`src/rtl/clkmon_burst_if.sv`:
```
// Control/status and pad-handshake signals of the clock-monitor burst sequencer.
interface clkmon_burst_if #(
  parameter int DIV_W = 8,
  parameter int CNT_W = 8
);
  logic [DIV_W-1:0] cfg_div;
  logic [CNT_W-1:0] cfg_count;
  logic             start;
  logic             stop;
  logic             pad_gnt;
  logic             pad_req;
  logic             mon_out;
  logic             mon_oeb;
  logic             busy;
  logic             done;
  logic             err;
  logic [CNT_W-1:0] pulse_cnt;

  modport master (
    output cfg_div, cfg_count, start, stop, pad_gnt,
    input  pad_req, mon_out, mon_oeb, busy, done, err, pulse_cnt
  );

  modport slave (
    input  cfg_div, cfg_count, start, stop, pad_gnt,
    output pad_req, mon_out, mon_oeb, busy, done, err, pulse_cnt
  );
endinterface

```
`src/rtl/clkmon_burst_ctrl.sv`:
```
// Clock-monitor pad sequencer: request pad, emit a bounded divided-clock burst,
// then tristate and release. done/err are registered one-cycle pulses.
module clkmon_burst_ctrl #(
  parameter int DIV_W       = 8,
  parameter int CNT_W       = 8,
  parameter int GNT_TIMEOUT = 16
) (
  input logic           clock,
  input logic           resetb,
  clkmon_burst_if.slave bus
);
  localparam int TMO_W = (GNT_TIMEOUT > 1) ? $clog2(GNT_TIMEOUT) : 1;
  localparam logic [TMO_W-1:0] TMO_LAST = TMO_W'(GNT_TIMEOUT - 1);

  typedef enum logic [1:0] {IDLE, REQ, RUN, REL} state_t;

  state_t           state_q, state_d;
  logic [DIV_W-1:0] div_q, div_cnt;
  logic [CNT_W-1:0] count_q, pulse_q;
  logic [TMO_W-1:0] tmo_q;
  logic             mon_q, stop_pend, done_q, err_q;
  logic             done_d, err_d;
  logic             terminal, burst_end;

  assign terminal  = (div_cnt == div_q);
  assign burst_end = (count_q != '0) && (pulse_q == count_q);

  always_ff @(posedge clock or negedge resetb) begin
    if (!resetb) state_q <= IDLE;
    else         state_q <= state_d;
  end

  always_comb begin
    state_d = state_q;
    done_d  = 1'b0;
    err_d   = 1'b0;
    case (state_q)
      IDLE: if (bus.start) state_d = REQ;
      REQ: begin
        // Stop wins over a same-cycle grant so the pad is never driven.
        if (bus.stop) begin
          state_d = IDLE;
          done_d  = 1'b1;
        end else if (bus.pad_gnt) begin
          state_d = RUN;
        end else if (tmo_q == TMO_LAST) begin
          state_d = IDLE;
          err_d   = 1'b1;
        end
      end
      RUN: begin
        if (!bus.pad_gnt) begin
          state_d = IDLE;
          err_d   = 1'b1;
        end else if (!mon_q && bus.stop) begin
          state_d = REL;
        end else if (mon_q && terminal && (bus.stop || stop_pend || burst_end)) begin
          state_d = REL;
        end
      end
      REL: begin
        state_d = IDLE;
        done_d  = 1'b1;
      end
      default: state_d = IDLE;
    endcase
  end

  always_comb begin
    bus.pad_req = (state_q != IDLE);
    bus.busy    = (state_q != IDLE);
    bus.mon_oeb = (state_q != RUN);
  end

  assign bus.mon_out   = mon_q;
  assign bus.done      = done_q;
  assign bus.err       = err_q;
  assign bus.pulse_cnt = pulse_q;

  always_ff @(posedge clock or negedge resetb) begin
    if (!resetb) begin
      div_q     <= '0;
      count_q   <= '0;
      div_cnt   <= '0;
      pulse_q   <= '0;
      tmo_q     <= '0;
      mon_q     <= 1'b0;
      stop_pend <= 1'b0;
      done_q    <= 1'b0;
      err_q     <= 1'b0;
    end else begin
      done_q <= done_d;
      err_q  <= err_d;
      case (state_q)
        IDLE: if (bus.start) begin
          div_q     <= bus.cfg_div;
          count_q   <= bus.cfg_count;
          pulse_q   <= '0;
          tmo_q     <= '0;
          stop_pend <= 1'b0;
        end
        REQ: begin
          tmo_q   <= tmo_q + TMO_W'(1);
          div_cnt <= '0;
          mon_q   <= 1'b0;
        end
        RUN: begin
          if (state_d == RUN) begin
            if (terminal) begin
              div_cnt <= '0;
              mon_q   <= ~mon_q;
              if (!mon_q) pulse_q <= pulse_q + CNT_W'(1);
            end else begin
              div_cnt <= div_cnt + DIV_W'(1);
            end
            // A stop seen mid-high-phase must survive until the falling toggle.
            if (bus.stop && mon_q) stop_pend <= 1'b1;
          end else begin
            mon_q <= 1'b0;
          end
        end
        default: mon_q <= 1'b0;
      endcase
    end
  end
endmodule

```
`src/flat_wrapper.sv`:
```
// flat-port wrapper written by rule: the top's interface ports become plain ports
module clkmon_burst_ctrl_flat 
#(
  parameter int DIV_W       = 8,
  parameter int CNT_W       = 8,
  parameter int GNT_TIMEOUT = 16
)
  (clock, resetb, bus_cfg_div, bus_cfg_count, bus_start, bus_stop, bus_pad_gnt, bus_pad_req, bus_mon_out, bus_mon_oeb, bus_busy, bus_done, bus_err, bus_pulse_cnt);
  clkmon_burst_if #(.DIV_W(DIV_W), .CNT_W(CNT_W)) bus_i ();
  input logic clock;
  input logic resetb;
  input wire logic [$bits(bus_i.cfg_div)-1:0] bus_cfg_div;
  input wire logic [$bits(bus_i.cfg_count)-1:0] bus_cfg_count;
  input wire logic [$bits(bus_i.start)-1:0] bus_start;
  input wire logic [$bits(bus_i.stop)-1:0] bus_stop;
  input wire logic [$bits(bus_i.pad_gnt)-1:0] bus_pad_gnt;
  output wire logic [$bits(bus_i.pad_req)-1:0] bus_pad_req;
  output wire logic [$bits(bus_i.mon_out)-1:0] bus_mon_out;
  output wire logic [$bits(bus_i.mon_oeb)-1:0] bus_mon_oeb;
  output wire logic [$bits(bus_i.busy)-1:0] bus_busy;
  output wire logic [$bits(bus_i.done)-1:0] bus_done;
  output wire logic [$bits(bus_i.err)-1:0] bus_err;
  output wire logic [$bits(bus_i.pulse_cnt)-1:0] bus_pulse_cnt;
  assign bus_i.cfg_div = bus_cfg_div;
  assign bus_i.cfg_count = bus_cfg_count;
  assign bus_i.start = bus_start;
  assign bus_i.stop = bus_stop;
  assign bus_i.pad_gnt = bus_pad_gnt;
  assign bus_pad_req = bus_i.pad_req;
  assign bus_mon_out = bus_i.mon_out;
  assign bus_mon_oeb = bus_i.mon_oeb;
  assign bus_busy = bus_i.busy;
  assign bus_done = bus_i.done;
  assign bus_err = bus_i.err;
  assign bus_pulse_cnt = bus_i.pulse_cnt;
  clkmon_burst_ctrl #(.DIV_W(DIV_W), .CNT_W(CNT_W), .GNT_TIMEOUT(GNT_TIMEOUT)) u_core (.clock(clock), .resetb(resetb), .bus(bus_i));
endmodule
```
`config.mk`:
```
export PLATFORM = asap7
export DESIGN_NAME = clkmon_burst_ctrl_flat
export DESIGN_NICKNAME = d
export VERILOG_FILES = /design/src/rtl/clkmon_burst_if.sv /design/src/rtl/clkmon_burst_ctrl.sv /design/src/flat_wrapper.sv
export SDC_FILE = /design/constraint.sdc
export NUM_CORES = 1
export LEC_CHECK = 0
export BUFFER_PORTS_ARGS = -buffer_cell BUFx2_ASAP7_75t_R
export CORE_MARGIN = 1
export CORE_UTILIZATION = 58
export CORNER = BC
export DETAILED_ROUTE_END_ITERATION = 7
export GPL_ROUTABILITY_DRIVEN = 1
export PLACE_DENSITY = 0.84
export SETUP_SLACK_MARGIN = 50.0
export SYNTH_ARGS = -nofsm -noshare
export SYNTH_HDL_FRONTEND = slang
export SYNTH_SLANG_ARGS = --single-unit
```
`constraint.sdc`:
```
# times in ps, capacitances in fF
create_clock -name clock -period 290 [get_ports clock]
set_input_delay 14.5 -clock clock [delete_from_list [all_inputs] [get_ports clock]]
set_output_delay 14.5 -clock clock [all_outputs]
set_load 2 [all_outputs]
```
==> results of run 1 <==
[per-layer routing]
layer,GRT usage,vias up
M7,0,-
M6,0,0
M5,0.0199,0
M4,0.0266,20
M3,0.180,151
M2,0.197,1427
M1,-,1004
[path summary, 6_finish.rpt]
| check | end | cells past startpoint |
|---|---|---|
| worst max register to register | u_core.div_cnt[2]$_DFFE_PN0P_ | 7 |
| worst min-delay path | u_core.bus.pulse_cnt[4]$_DFFE_PN0P_ | 2 |
| min in group clock | u_core.bus.done$_DFF_PN0_ | 3 |
| worst min register to register | u_core.tmo_q[3]$_DFFE_PN0P_ | 1 |
| max in group asynchronous | u_core.count_q[3]$_DFFE_PN0P_ | 2 |
| worst max-delay path | u_core.div_cnt[2]$_DFFE_PN0P_ | 7 |
[cell families after synthesis]
family | share of synthesized area
other | 0.00123
and+or+nand+nor | 0.211
buffers and inverters | 0.0684
xor gates and xnor gates | 0.0733
DFF | 0.447
AOI/OAI and AO/OA | 0.199
[registers in the layout, indices dropped and copies added, names as in the netlist, 2 cells and up]
signal / cells
u_core.count_q: 8
u_core.div_cnt: 8
u_core.tmo_q: 4
u_core.bus.pulse_cnt: 8
u_core.div_q: 8
u_core.state_q: 2
[worst max-delay path, stage by stage (launching register included)]
cell and delay [ps]:
DFFASRHQNx1_ASAP7_75t_R 60, XNOR2x1_ASAP7_75t_R 23, AND4x1_ASAP7_75t_R 27, AND5x1_ASAP7_75t_R 31, AO21x2_ASAP7_75t_R 18, OAI21x1_ASAP7_75t_R 30, OAI21x1_ASAP7_75t_R 12, AO21x2_ASAP7_75t_R 17
[final cells by class]
class | instances | area share
clock buffers | 7 | 0.0115
clock inverters | 1 | 0.00165
inverters | 31 | 0.0339
multi-input cells | 162 | 0.388
flip-flops and latches | 42 | 0.360
well taps | 56 | 0.0369
tie cells | 42 | 0.0415
repair buffers | 76 | 0.126
[cells in the final DEF (no fill, tap or decap), types with 3 or more instances in the layout]
cell type	n
TIEHIx1_ASAP7_75t_R	42
XNOR2x2_ASAP7_75t_R	13
OAI21x1_ASAP7_75t_R	11
OR4x1_ASAP7_75t_R	4
AND5x1_ASAP7_75t_R	3
INVx1_ASAP7_75t_R	29
AND2x2_ASAP7_75t_R	5
AO21x2_ASAP7_75t_R	11
NOR2x1_ASAP7_75t_R	19
XNOR2x1_ASAP7_75t_R	3
OR3x1_ASAP7_75t_R	5
BUFx3_ASAP7_75t_R	4
OA21x2_ASAP7_75t_R	9
AOI21x1_ASAP7_75t_R	3
NAND2x1_ASAP7_75t_R	13
BUFx2_ASAP7_75t_R	79
AND3x1_ASAP7_75t_R	13
AO21x1_ASAP7_75t_R	28
DFFASRHQNx1_ASAP7_75t_R	42
OR2x2_ASAP7_75t_R	4
AND4x1_ASAP7_75t_R	6
[power by group through the flow]
stage / Sequential, mW / Combinational [mW] / Clock, mW
floorplan: 0.330 / 0.349 / 0
global placement: 0.347 / 0.369 / 0
detailed placement: 0.348 / 0.376 / 0
CTS: 0.342 / 0.388 / 0.105
global route: 0.348 / 0.406 / 0.110
finish: 0.343 / 0.390 / 0.104
[stage by stage]
| step | area (um2) | hold WS (ps) | worst slack [ps] |
|---|---|---|---|
| finish | 44.3 | 3.23 | 57.0 |
| global route | 44.3 | 3.08 | 51.4 |
| CTS | 44.3 | 4.30 | 57.7 |
| detailed placement | 40.9 | 26.1 | 62.0 |
| global placement | 40.9 | 26.2 | 66.7 |
| floorplan | 37.4 | -2.40 | 72.7 |
==> metrics.txt, run 1 <==
total overflow reported by the global router=0; routability congestion estimate=0.571; min-delay worst type=input pin to async pin; Mapped Avg Cell Area=0.145 um2; Routed M3 length=331 um; measured slew at the worst slew-check pin=145 ps; Worst EP arrival=259 ps; floorplan die width=9.83 um; sum of net half-perimeters after detailed placement=469 um; Clock H-tree levels=2; final standard cell count with taps included and fillers excluded=417; area of the core region=58.8 um2; number of max-cap violations=0; Critical Path Source Type=flip-flop; async set-or-reset flop fraction in the synthesized netlist=1.00; antenna-violating nets left=0; biggest area contributors in the synthesized netlist=DFFASRHQNx1_ASAP7_75t_R 45%, AO21x1_ASAP7_75t_R 6.9%, XNOR2x2_ASAP7_75t_R 5.9%, NOR2x1_ASAP7_75t_R 4.7%, OAI21x1_ASAP7_75t_R 3.6%; wire length of the first global-routing pass=1100 um; number of distinct library cell variants in the gate-level netlist after synthesis=35; Design Power=0.836 mW; number of buffers created by CTS=5; critical path class=flip-flop to flip-flop; Routed Wire Length=657 um; Sw Share=0.398; fraction of power consumed by the clock network=0.124; 1st-iter DRT viols=39; flip-flop and latch count after synthesis=42; clock-pin slew reported for the worst setup and hold paths after clock tree synthesis=28 ps; Power per Cell Area=18900 nW/um2; dominant cell by count in the synthesized netlist=DFFASRHQNx1_ASAP7_75t_R; total routing usage reported by global routing=0.0867; Fmax achieved=4290 MHz; number of fillers in the final layout=300; Core Util, Final=0.753; Comb power frac=0.466; NumNets Final=381; highest routed metal layer=M5; number of failing hold endpoints at the final stage=0; worst ir drop on vdd=4.50 mV; detailed-routing wirelength on M2=241 um; post-synthesis instance total=245; Power Internal=0.503 mW; antenna diode instance count=0; Sequential cell area=15.9 um2; floorplan row count=28; area grow syn2layout=24.4%; Reg2Reg Setup Slack=57 ps; run status=finished, final reports clean; peak fanout along the critical path=8; Pleak=21.6 nW; detailed-router iteration count before antenna repair=2; detail-routed net length per standard cell=1.58 um; startpoint of the lowest-slack register-to-register path=u_core.div_cnt[0]$_DFFE_PN0P_; Clock Skews=4.43 ps; biggest area consumer among synthesized cells=DFFASRHQNx1_ASAP7_75t_R; buffers inserted during post-CTS setup optimization=0; quantity of I/O buffers inserted on ports=34; mapped cell area=35.6 um2; cells resized by post-CTS repair=0; switching power of the nets=0.333 mW; sequential share of power=0.410; number of vias per cell after detailed routing=6.24; DRC violations left=0; via count of the first global-routing pass=2421; die area=96.7 um2; area taken by multi-input logic gates=17.2 um2; Inst Count DP=371; number of slew-limit violations in the final report=0; Root Buffer Master=BUFx2_ASAP7_75t_R; sequential fraction of the synthesis area=0.447; top post-synthesis cells by count=42 x DFFASRHQNx1_ASAP7_75t_R, 29 x INVx1_ASAP7_75t_R, 28 x AO21x1_ASAP7_75t_R, 19 x NOR2x1_ASAP7_75t_R; fraction of final layout cells sized beyond drive strength 1=0.371; summed negative setup slack over all endpoints=0 ps; routed wire length on M4=69 um; clock tree from TritonCTS=done; Hold-fix buffers, CTS=38; most used flip-flop cell after synthesis=DFFASRHQNx1_ASAP7_75t_R; final count of negative-setup-slack endpoints=0; CTS max path bufs=2; relative max-transition margin=0.547; top-level I/O count=35; Final period util=0.804; via count=2602; required arrival time at the worst endpoint=316 ps; time the final worst path needs with I/O delays and setup=233 ps; unrepaired setup endpoints after global routing=no; CP startpoint=u_core.div_cnt[0]$_DFFE_PN0P_; initial core utilization=0.605; largest net degree at the start of global routing=43; area fraction of the dominant cell type after synthesis=0.447; warning count from the yosys run=1; clk sink count=42; clock insertion delay at the later pin of the skew report=40 ps; chip height=9.83 um; type of destination of the critical path=flip-flop
Power figures use the tool's default switching activity.
==> run 2, diff against run 1 <==
Clock period 290 ps to 240 ps, I/O delays scaled along.
==> metrics.txt, run 2 (synthesis gave the netlist of run 1 again) <==
Final period util=0.897 (+0.0933); worst r2r dst=u_core.div_cnt[2]$_DFFE_PN0P_; Routed Wire Length=745 um (+13%); chip height=9.83 um (unchanged); number of slew-limit violations in the final report=0 (unchanged); clock tree from TritonCTS=done; total routing usage reported by global routing=0.0957 (+0.00900); Reg2Reg Setup Slack=25 ps (-32 ps); area grow syn2layout=33.7%; floorplan row count=28 (unchanged); floorplan die width=9.83 um (unchanged); NumNets Final=411 (+7.9%); CTS max path bufs=2 (unchanged); unrepaired setup endpoints after global routing=yes; Worst EP arrival=244 ps (-15 ps); run status=finished, violations left; detail-routed net length per standard cell=1.67 um (+5.8%); via count=2811 (+8.0%); worst ir drop on vdd=5.55 mV (+23%); Power per Cell Area=23200 nW/um2 (+23%); DRC violations left=0 (unchanged); die area=96.7 um2 (unchanged); largest stage delay on the critical path=54 ps (-6 ps); leading cell type in the layout, fill and taps excluded=BUFx2_ASAP7_75t_R; number of vias per cell after detailed routing=6.29 (+0.78%); pre-CTS worst setup slack=19.3 ps (-42.6 ps); fraction of power consumed by the clock network=0.118 (-0.006); dominant delay contributor by cell family on the critical path=flip-flops; number of buffers created by CTS=5 (unchanged); required arrival time at the worst endpoint=269 ps (-47 ps); leading cell types in the layout, fill and taps excluded=79 x BUFx2_ASAP7_75t_R, 42 x DFFASRHQNx1_ASAP7_75t_R, 42 x TIEHIx1_ASAP7_75t_R, 31 x BUFx3_ASAP7_75t_R, 29 x INVx1_ASAP7_75t_R; Worst path slowest cell=DFFASRHQNx1_ASAP7_75t_R; Critical Path Source Type=flip-flop; antenna-violating nets left=0 (unchanged); Root Buffer Master=BUFx2_ASAP7_75t_R; sequential share of power=0.360 (-0.050); startpoint of the lowest-slack register-to-register path=u_core.div_cnt[4]$_DFFE_PN0P_; worst path bufs/invs=1 (+1); final standard cell count with taps included and fillers excluded=447 (+7.2%); time the final worst path needs with I/O delays and setup=215 ps (-17.8 ps); final count of negative-setup-slack endpoints=0 (unchanged); area of the core region=58.8 um2 (unchanged); routability congestion estimate=0.538 (-5.7%); critical path class=flip-flop to flip-flop; hold slack=-0.281 ps (-3.51 ps); violations in the final reports=hold timing; quantity of I/O buffers inserted on ports=34 (unchanged); total overflow reported by the global router=0 (unchanged); summed negative setup slack over all endpoints=0 ps (unchanged); initial core utilization=0.605 (unchanged); Comb power frac=0.522 (+0.056); antenna diode instance count=0 (unchanged); clock-pin slew reported for the worst setup and hold paths after clock tree synthesis=29 ps (about the same); largest net degree at the start of global routing=43 (unchanged); wire length of the first global-routing pass=1200 um (+9.5%); measured slew at the worst slew-check pin=146 ps (+0.975 ps); detailed-router iteration count before antenna repair=4 (+2); Clock H-tree levels=2 (unchanged); peak fanout along the critical path=8 (unchanged); switching power of the nets=0.438 mW (+32%); relative max-transition margin=0.544 (-0.00304); min-delay worst type=input pin to async pin; cell-by-cell listing of the critical path=XNOR2x2 > AND4x1 > AND5x1 > AO21x2 > OAI21x1 > BUFx6f > OAI21x1 > AO21x2; via count of the first global-routing pass=2651 (+9.5%); post-route setup slack=24.8 ps (-32.2 ps); top-level I/O count=35 (unchanged); clock insertion delay at the later pin of the skew report=42 ps (+2 ps); number of max-cap violations=0 (unchanged); number of failing hold endpoints at the final stage=1 (+1); 1st-iter DRT viols=76 (+95%); Pleak=25.3 nW (+17%); type of destination of the critical path=flip-flop; sum of net half-perimeters after detailed placement=479 um (+2.0%); worst-case reg-to-reg path depth=8 (+1); Inst Count DP=374 (+0.81%); Design Power=1.10 mW (+32%); clk sink count=42 (unchanged); fraction of final layout cells sized beyond drive strength 1=0.430 (+0.0585); Power Internal=0.664 mW (+32%); Clock Skews=4.98 ps (+0.549 ps); Fmax achieved=4650 MHz (+8.3%); Sw Share=0.397 (-0.000661)
## run 2: through the flow
stage / area [um2] / util
2_1_floorplan: 37.5 / -
3_3_place_gp: 41.3 / 0.702
3_5_place_dp: 41.3 / 0.702
4_1_cts: 47.2 / 0.803
5_1_grt: 47.6 / 0.809
6_report: 47.6 / 0.809
## run 2: worst max-delay path by stage
stage                     slack (ps)                     startpoint  cells past startpoint                            end
final                             25  u_core.div_cnt[4]$_DFFE_PN0P_                      8  u_core.div_cnt[2]$_DFFE_PN0P_
after global routing              24  u_core.div_cnt[4]$_DFFE_PN0P_                      8  u_core.div_cnt[2]$_DFFE_PN0P_
after CTS                         30  u_core.div_cnt[4]$_DFFE_PN0P_                      8  u_core.div_cnt[2]$_DFFE_PN0P_
after detailed placement          19  u_core.div_cnt[1]$_DFFE_PN0P_                      7  u_core.div_cnt[6]$_DFFE_PN0P_
after global placement            20  u_core.div_cnt[4]$_DFFE_PN0P_                      7  u_core.div_cnt[1]$_DFFE_PN0P_
after floorplan                   27  u_core.div_cnt[0]$_DFFE_PN0P_                      7  u_core.div_cnt[3]$_DFFE_PN0P_
## run 2: metal layers
| metal | GRT usage | up-vias | part of all wire | wire [um] |
|---|---|---|---|---|
| M7 | 0 | - | 0 | 0 |
| M6 | 0 | 0 | 0 | 0 |
| M5 | 0.0265 | 0 | 0.032 | 24 |
| M4 | 0.0237 | 29 | 0.091 | 68 |
| M3 | 0.212 | 204 | 0.54 | 405 |
| M2 | 0.202 | 1514 | 0.33 | 246 |
| M1 | - | 1064 | - | - |
## run 2: worst reg2reg max path: stages (launching register included)
cell and delay, ps:
DFFASRHQNx1_ASAP7_75t_R 54, XNOR2x2_ASAP7_75t_R 25, AND4x1_ASAP7_75t_R 25, AND5x1_ASAP7_75t_R 29
AO21x2_ASAP7_75t_R 18, OAI21x1_ASAP7_75t_R 9, BUFx6f_ASAP7_75t_R 19, OAI21x1_ASAP7_75t_R 9
AO21x2_ASAP7_75t_R 15
## run 2: layout make-up
class,count,area (um2)
Inverter,31,1.50
Tie cell,42,1.84
Fill cell,250,11.2
Multi-Input combinational cell,163,17.9
Timing Repair Buffer,105,8.18
Sequential cell,42,15.9
Tap cell,56,1.63
Clock inverter,2,0.160
Clock buffer,6,0.437
## run 2: what timing repair did
| item | 4_1_cts | 5_1_grt |
|---|---|---|
| hold endpoints to repair | 65 | 0 |
| gates cloned | 0 | 1 |
| resized for setup | 4 | 1 |
| setup buffers | 23 | 2 |
| pin swaps | 15 | 2 |
| setup endpoints to repair | 17 | 18 |
| hold buffers | 39 | 0 |
## run 2: power groups by stage
stage / logic, mW / registers, mW / clock network, mW
2_1_floorplan: 0.422 / 0.398 / 0
5_1_grt: 0.593 / 0.401 / 0.136
6_report: 0.575 / 0.396 / 0.130
4_1_cts: 0.563 / 0.395 / 0.130
3_3_place_gp: 0.470 / 0.411 / 0
3_5_place_dp: 0.476 / 0.412 / 0
==> run 3, diff against run 2 <==
Settings changed: PLACE_DENSITY 0.84 to 0.81.
==> metrics.txt, run 3 (synthesis gave the netlist of run 1 again) <==
switching power of the nets=0.420 mW (-3.9%); run status=finished, final reports clean; fraction of power consumed by the clock network=0.123 (+0.005); Pleak=24.5 nW (-3.1%); worst ir drop on vdd=5.26 mV (-5.2%); type of destination of the critical path=flip-flop; DRC violations left=0 (unchanged); sum of net half-perimeters after detailed placement=466 um (-2.5%); placed standard-cell area=41.3 um2 (unchanged); leading cell type in the layout, fill and taps excluded=BUFx2_ASAP7_75t_R; initial core utilization=0.605 (unchanged); routability congestion estimate=0.551 (+2.4%); NumNets Final=403 (-1.9%); clock insertion delay at the later pin of the skew report=40 ps (about the same); quantity of I/O buffers inserted on ports=34 (unchanged); area of all placed cells without fillers=46.6 um2 (-2.1%); Routed Wire Length=707 um (-5.1%); Root Buffer Master=BUFx2_ASAP7_75t_R; measured slew at the worst slew-check pin=142 ps (-4.28 ps); Clock H-tree levels=2 (unchanged); die area=96.7 um2 (unchanged); largest net degree at the start of global routing=43 (unchanged); Final period util=0.892 (-0.00490); time the final worst path needs with I/O delays and setup=214 ps (-1.18 ps); summed negative setup slack over all endpoints=0 ps (unchanged); Power Internal=0.662 mW (-0.22%); clk sink count=42 (unchanged); Fmax achieved=4670 MHz (+0.55%); unrepaired setup endpoints after global routing=yes; detailed-router iteration count before antenna repair=4 (unchanged); antenna-violating nets left=0 (unchanged); total overflow reported by the global router=0 (unchanged); floorplan row count=28 (unchanged); area of the core region=58.8 um2 (unchanged); number of buffers created by CTS=5 (unchanged); Worst EP arrival=240 ps (-3 ps); antenna diode instance count=0 (unchanged); via count of the first global-routing pass=2633 (-0.68%); detail-routed net length per standard cell=1.61 um (-3.2%); relative max-transition margin=0.557 (+0.0134); chip height=9.83 um (unchanged); area grow syn2layout=30.9%; worst hold path stage count=3; Power per Cell Area=23200 nW/um2 (+0.36%); number of failing hold endpoints at the final stage=0 (-1); number of max-cap violations=0 (unchanged); sequential share of power=0.366 (+0.006); clock-pin slew reported for the worst setup and hold paths after clock tree synthesis=27 ps (-2 ps); final count of negative-setup-slack endpoints=0 (unchanged); number of slew-limit violations in the final report=0 (unchanged); Clock Skews=4.57 ps (-0.406 ps); total routing usage reported by global routing=0.0948 (-0.000952); Comb power frac=0.511 (-0.011); worst-case reg-to-reg path depth=8 (unchanged); fraction of final layout cells sized beyond drive strength 1=0.416 (-0.0134); peak fanout along the critical path=8 (unchanged); Reg2Reg Setup Slack=26 ps (about the same); floorplan die width=9.83 um (unchanged); leading cell types in the layout, fill and taps excluded=77 x BUFx2_ASAP7_75t_R, 42 x DFFASRHQNx1_ASAP7_75t_R, 42 x TIEHIx1_ASAP7_75t_R, 29 x INVx1_ASAP7_75t_R, 27 x AO21x1_ASAP7_75t_R; CTS max path bufs=2 (unchanged); top-level I/O count=35 (unchanged); min-delay worst type=input pin to flip-flop; critical path class=flip-flop to flip-flop; Critical Path Source Type=flip-flop; number of vias per cell after detailed routing=6.21 (-1.2%); via count=2720 (-3.2%); Sw Share=0.388 (-0.00907); wire length of the first global-routing pass=1190 um (-1.2%); clock tree from TritonCTS=done; required arrival time at the worst endpoint=266 ps (-2 ps); 1st-iter DRT viols=24 (-68%)
-- run 3: area by class of cell --
class | count | area, um2
repair buffers | 98 | 7.58
inverters | 31 | 1.50
flip-flops and latches | 42 | 15.9
clock buffers | 6 | 0.539
tie cells | 42 | 1.84
fillers | 292 | 12.2
multi-input cells | 162 | 17.5
clock inverters | 1 | 0.0729
well taps | 56 | 1.63
-- run 3: power groups by stage --
| stage | clock (mW) | sequential, mW | combinational, mW |
|---|---|---|---|
| 2_1_floorplan | 0 | 0.398 | 0.422 |
| 3_3_place_gp | 0 | 0.411 | 0.469 |
| 5_1_grt | 0.141 | 0.400 | 0.573 |
| 4_1_cts | 0.135 | 0.395 | 0.536 |
| 3_5_place_dp | 0 | 0.410 | 0.474 |
| 6_report | 0.133 | 0.396 | 0.554 |
-- run 3: metal layers --
metal  wire length (um)  global-route usage
M7                    0                   0
M6                    0                   0
M5                   16              0.0234
M4                   67              0.0320
M3                  369               0.203
M2                  254               0.203
-- run 3: path summary, 6_finish.rpt --
path,from,endpoint
setup / recovery,u_core.div_q[5]$_DFFE_PN0P_,u_core.div_cnt[5]$_DFFE_PN0P_
hold / removal,bus_stop,u_core.bus.done$_DFF_PN0_
setup reg to reg,u_core.div_q[5]$_DFFE_PN0P_,u_core.div_cnt[5]$_DFFE_PN0P_
hold reg to reg,u_core.tmo_q[3]$_DFFE_PN0P_,u_core.tmo_q[3]$_DFFE_PN0P_
max in group asynchronous,resetb,u_core.div_cnt[3]$_DFFE_PN0P_
min in group asynchronous,resetb,u_core.div_q[2]$_DFFE_PN0P_
-- run 3: per-stage QoR --
stage | util | hold slack [ps] | power, mW | cells | worst slack (ps)
6_report | 0.793 | 2.73 | 1.08 | 438 | 25.9
5_1_grt | 0.793 | 0.431 | 1.11 | 438 | 24.5
4_1_cts | 0.789 | 0.851 | 1.07 | 436 | 29.9
3_5_place_dp | 0.702 | 24.2 | 0.884 | 374 | 18.9
3_3_place_gp | 0.702 | 24.2 | 0.880 | 374 | 22.3
2_1_floorplan | - | -4.90 | 0.820 | 286 | 27.0
-- run 3: critical path, stage by stage, from the launching register on --
cell,delay [ps]
DFFASRHQNx1_ASAP7_75t_R,50
XNOR2x2_ASAP7_75t_R,24
AND4x1_ASAP7_75t_R,26
AND5x1_ASAP7_75t_R,30
AO21x2_ASAP7_75t_R,17
OAI21x1_ASAP7_75t_R,9
BUFx6f_ASAP7_75t_R,18
OAI21x1_ASAP7_75t_R,8
AO21x2_ASAP7_75t_R,16
-- run 3: what timing repair did --
item | CTS | global route
setup buffers | 17 | 2
hold buffers | 38 | 0
gates resized for setup | 2 | 1
endpoints found under the hold margin | 65 | 0
setup endpoints to repair | 17 | 19
gates cloned | 0 | 0
pin swaps | 9 | 9
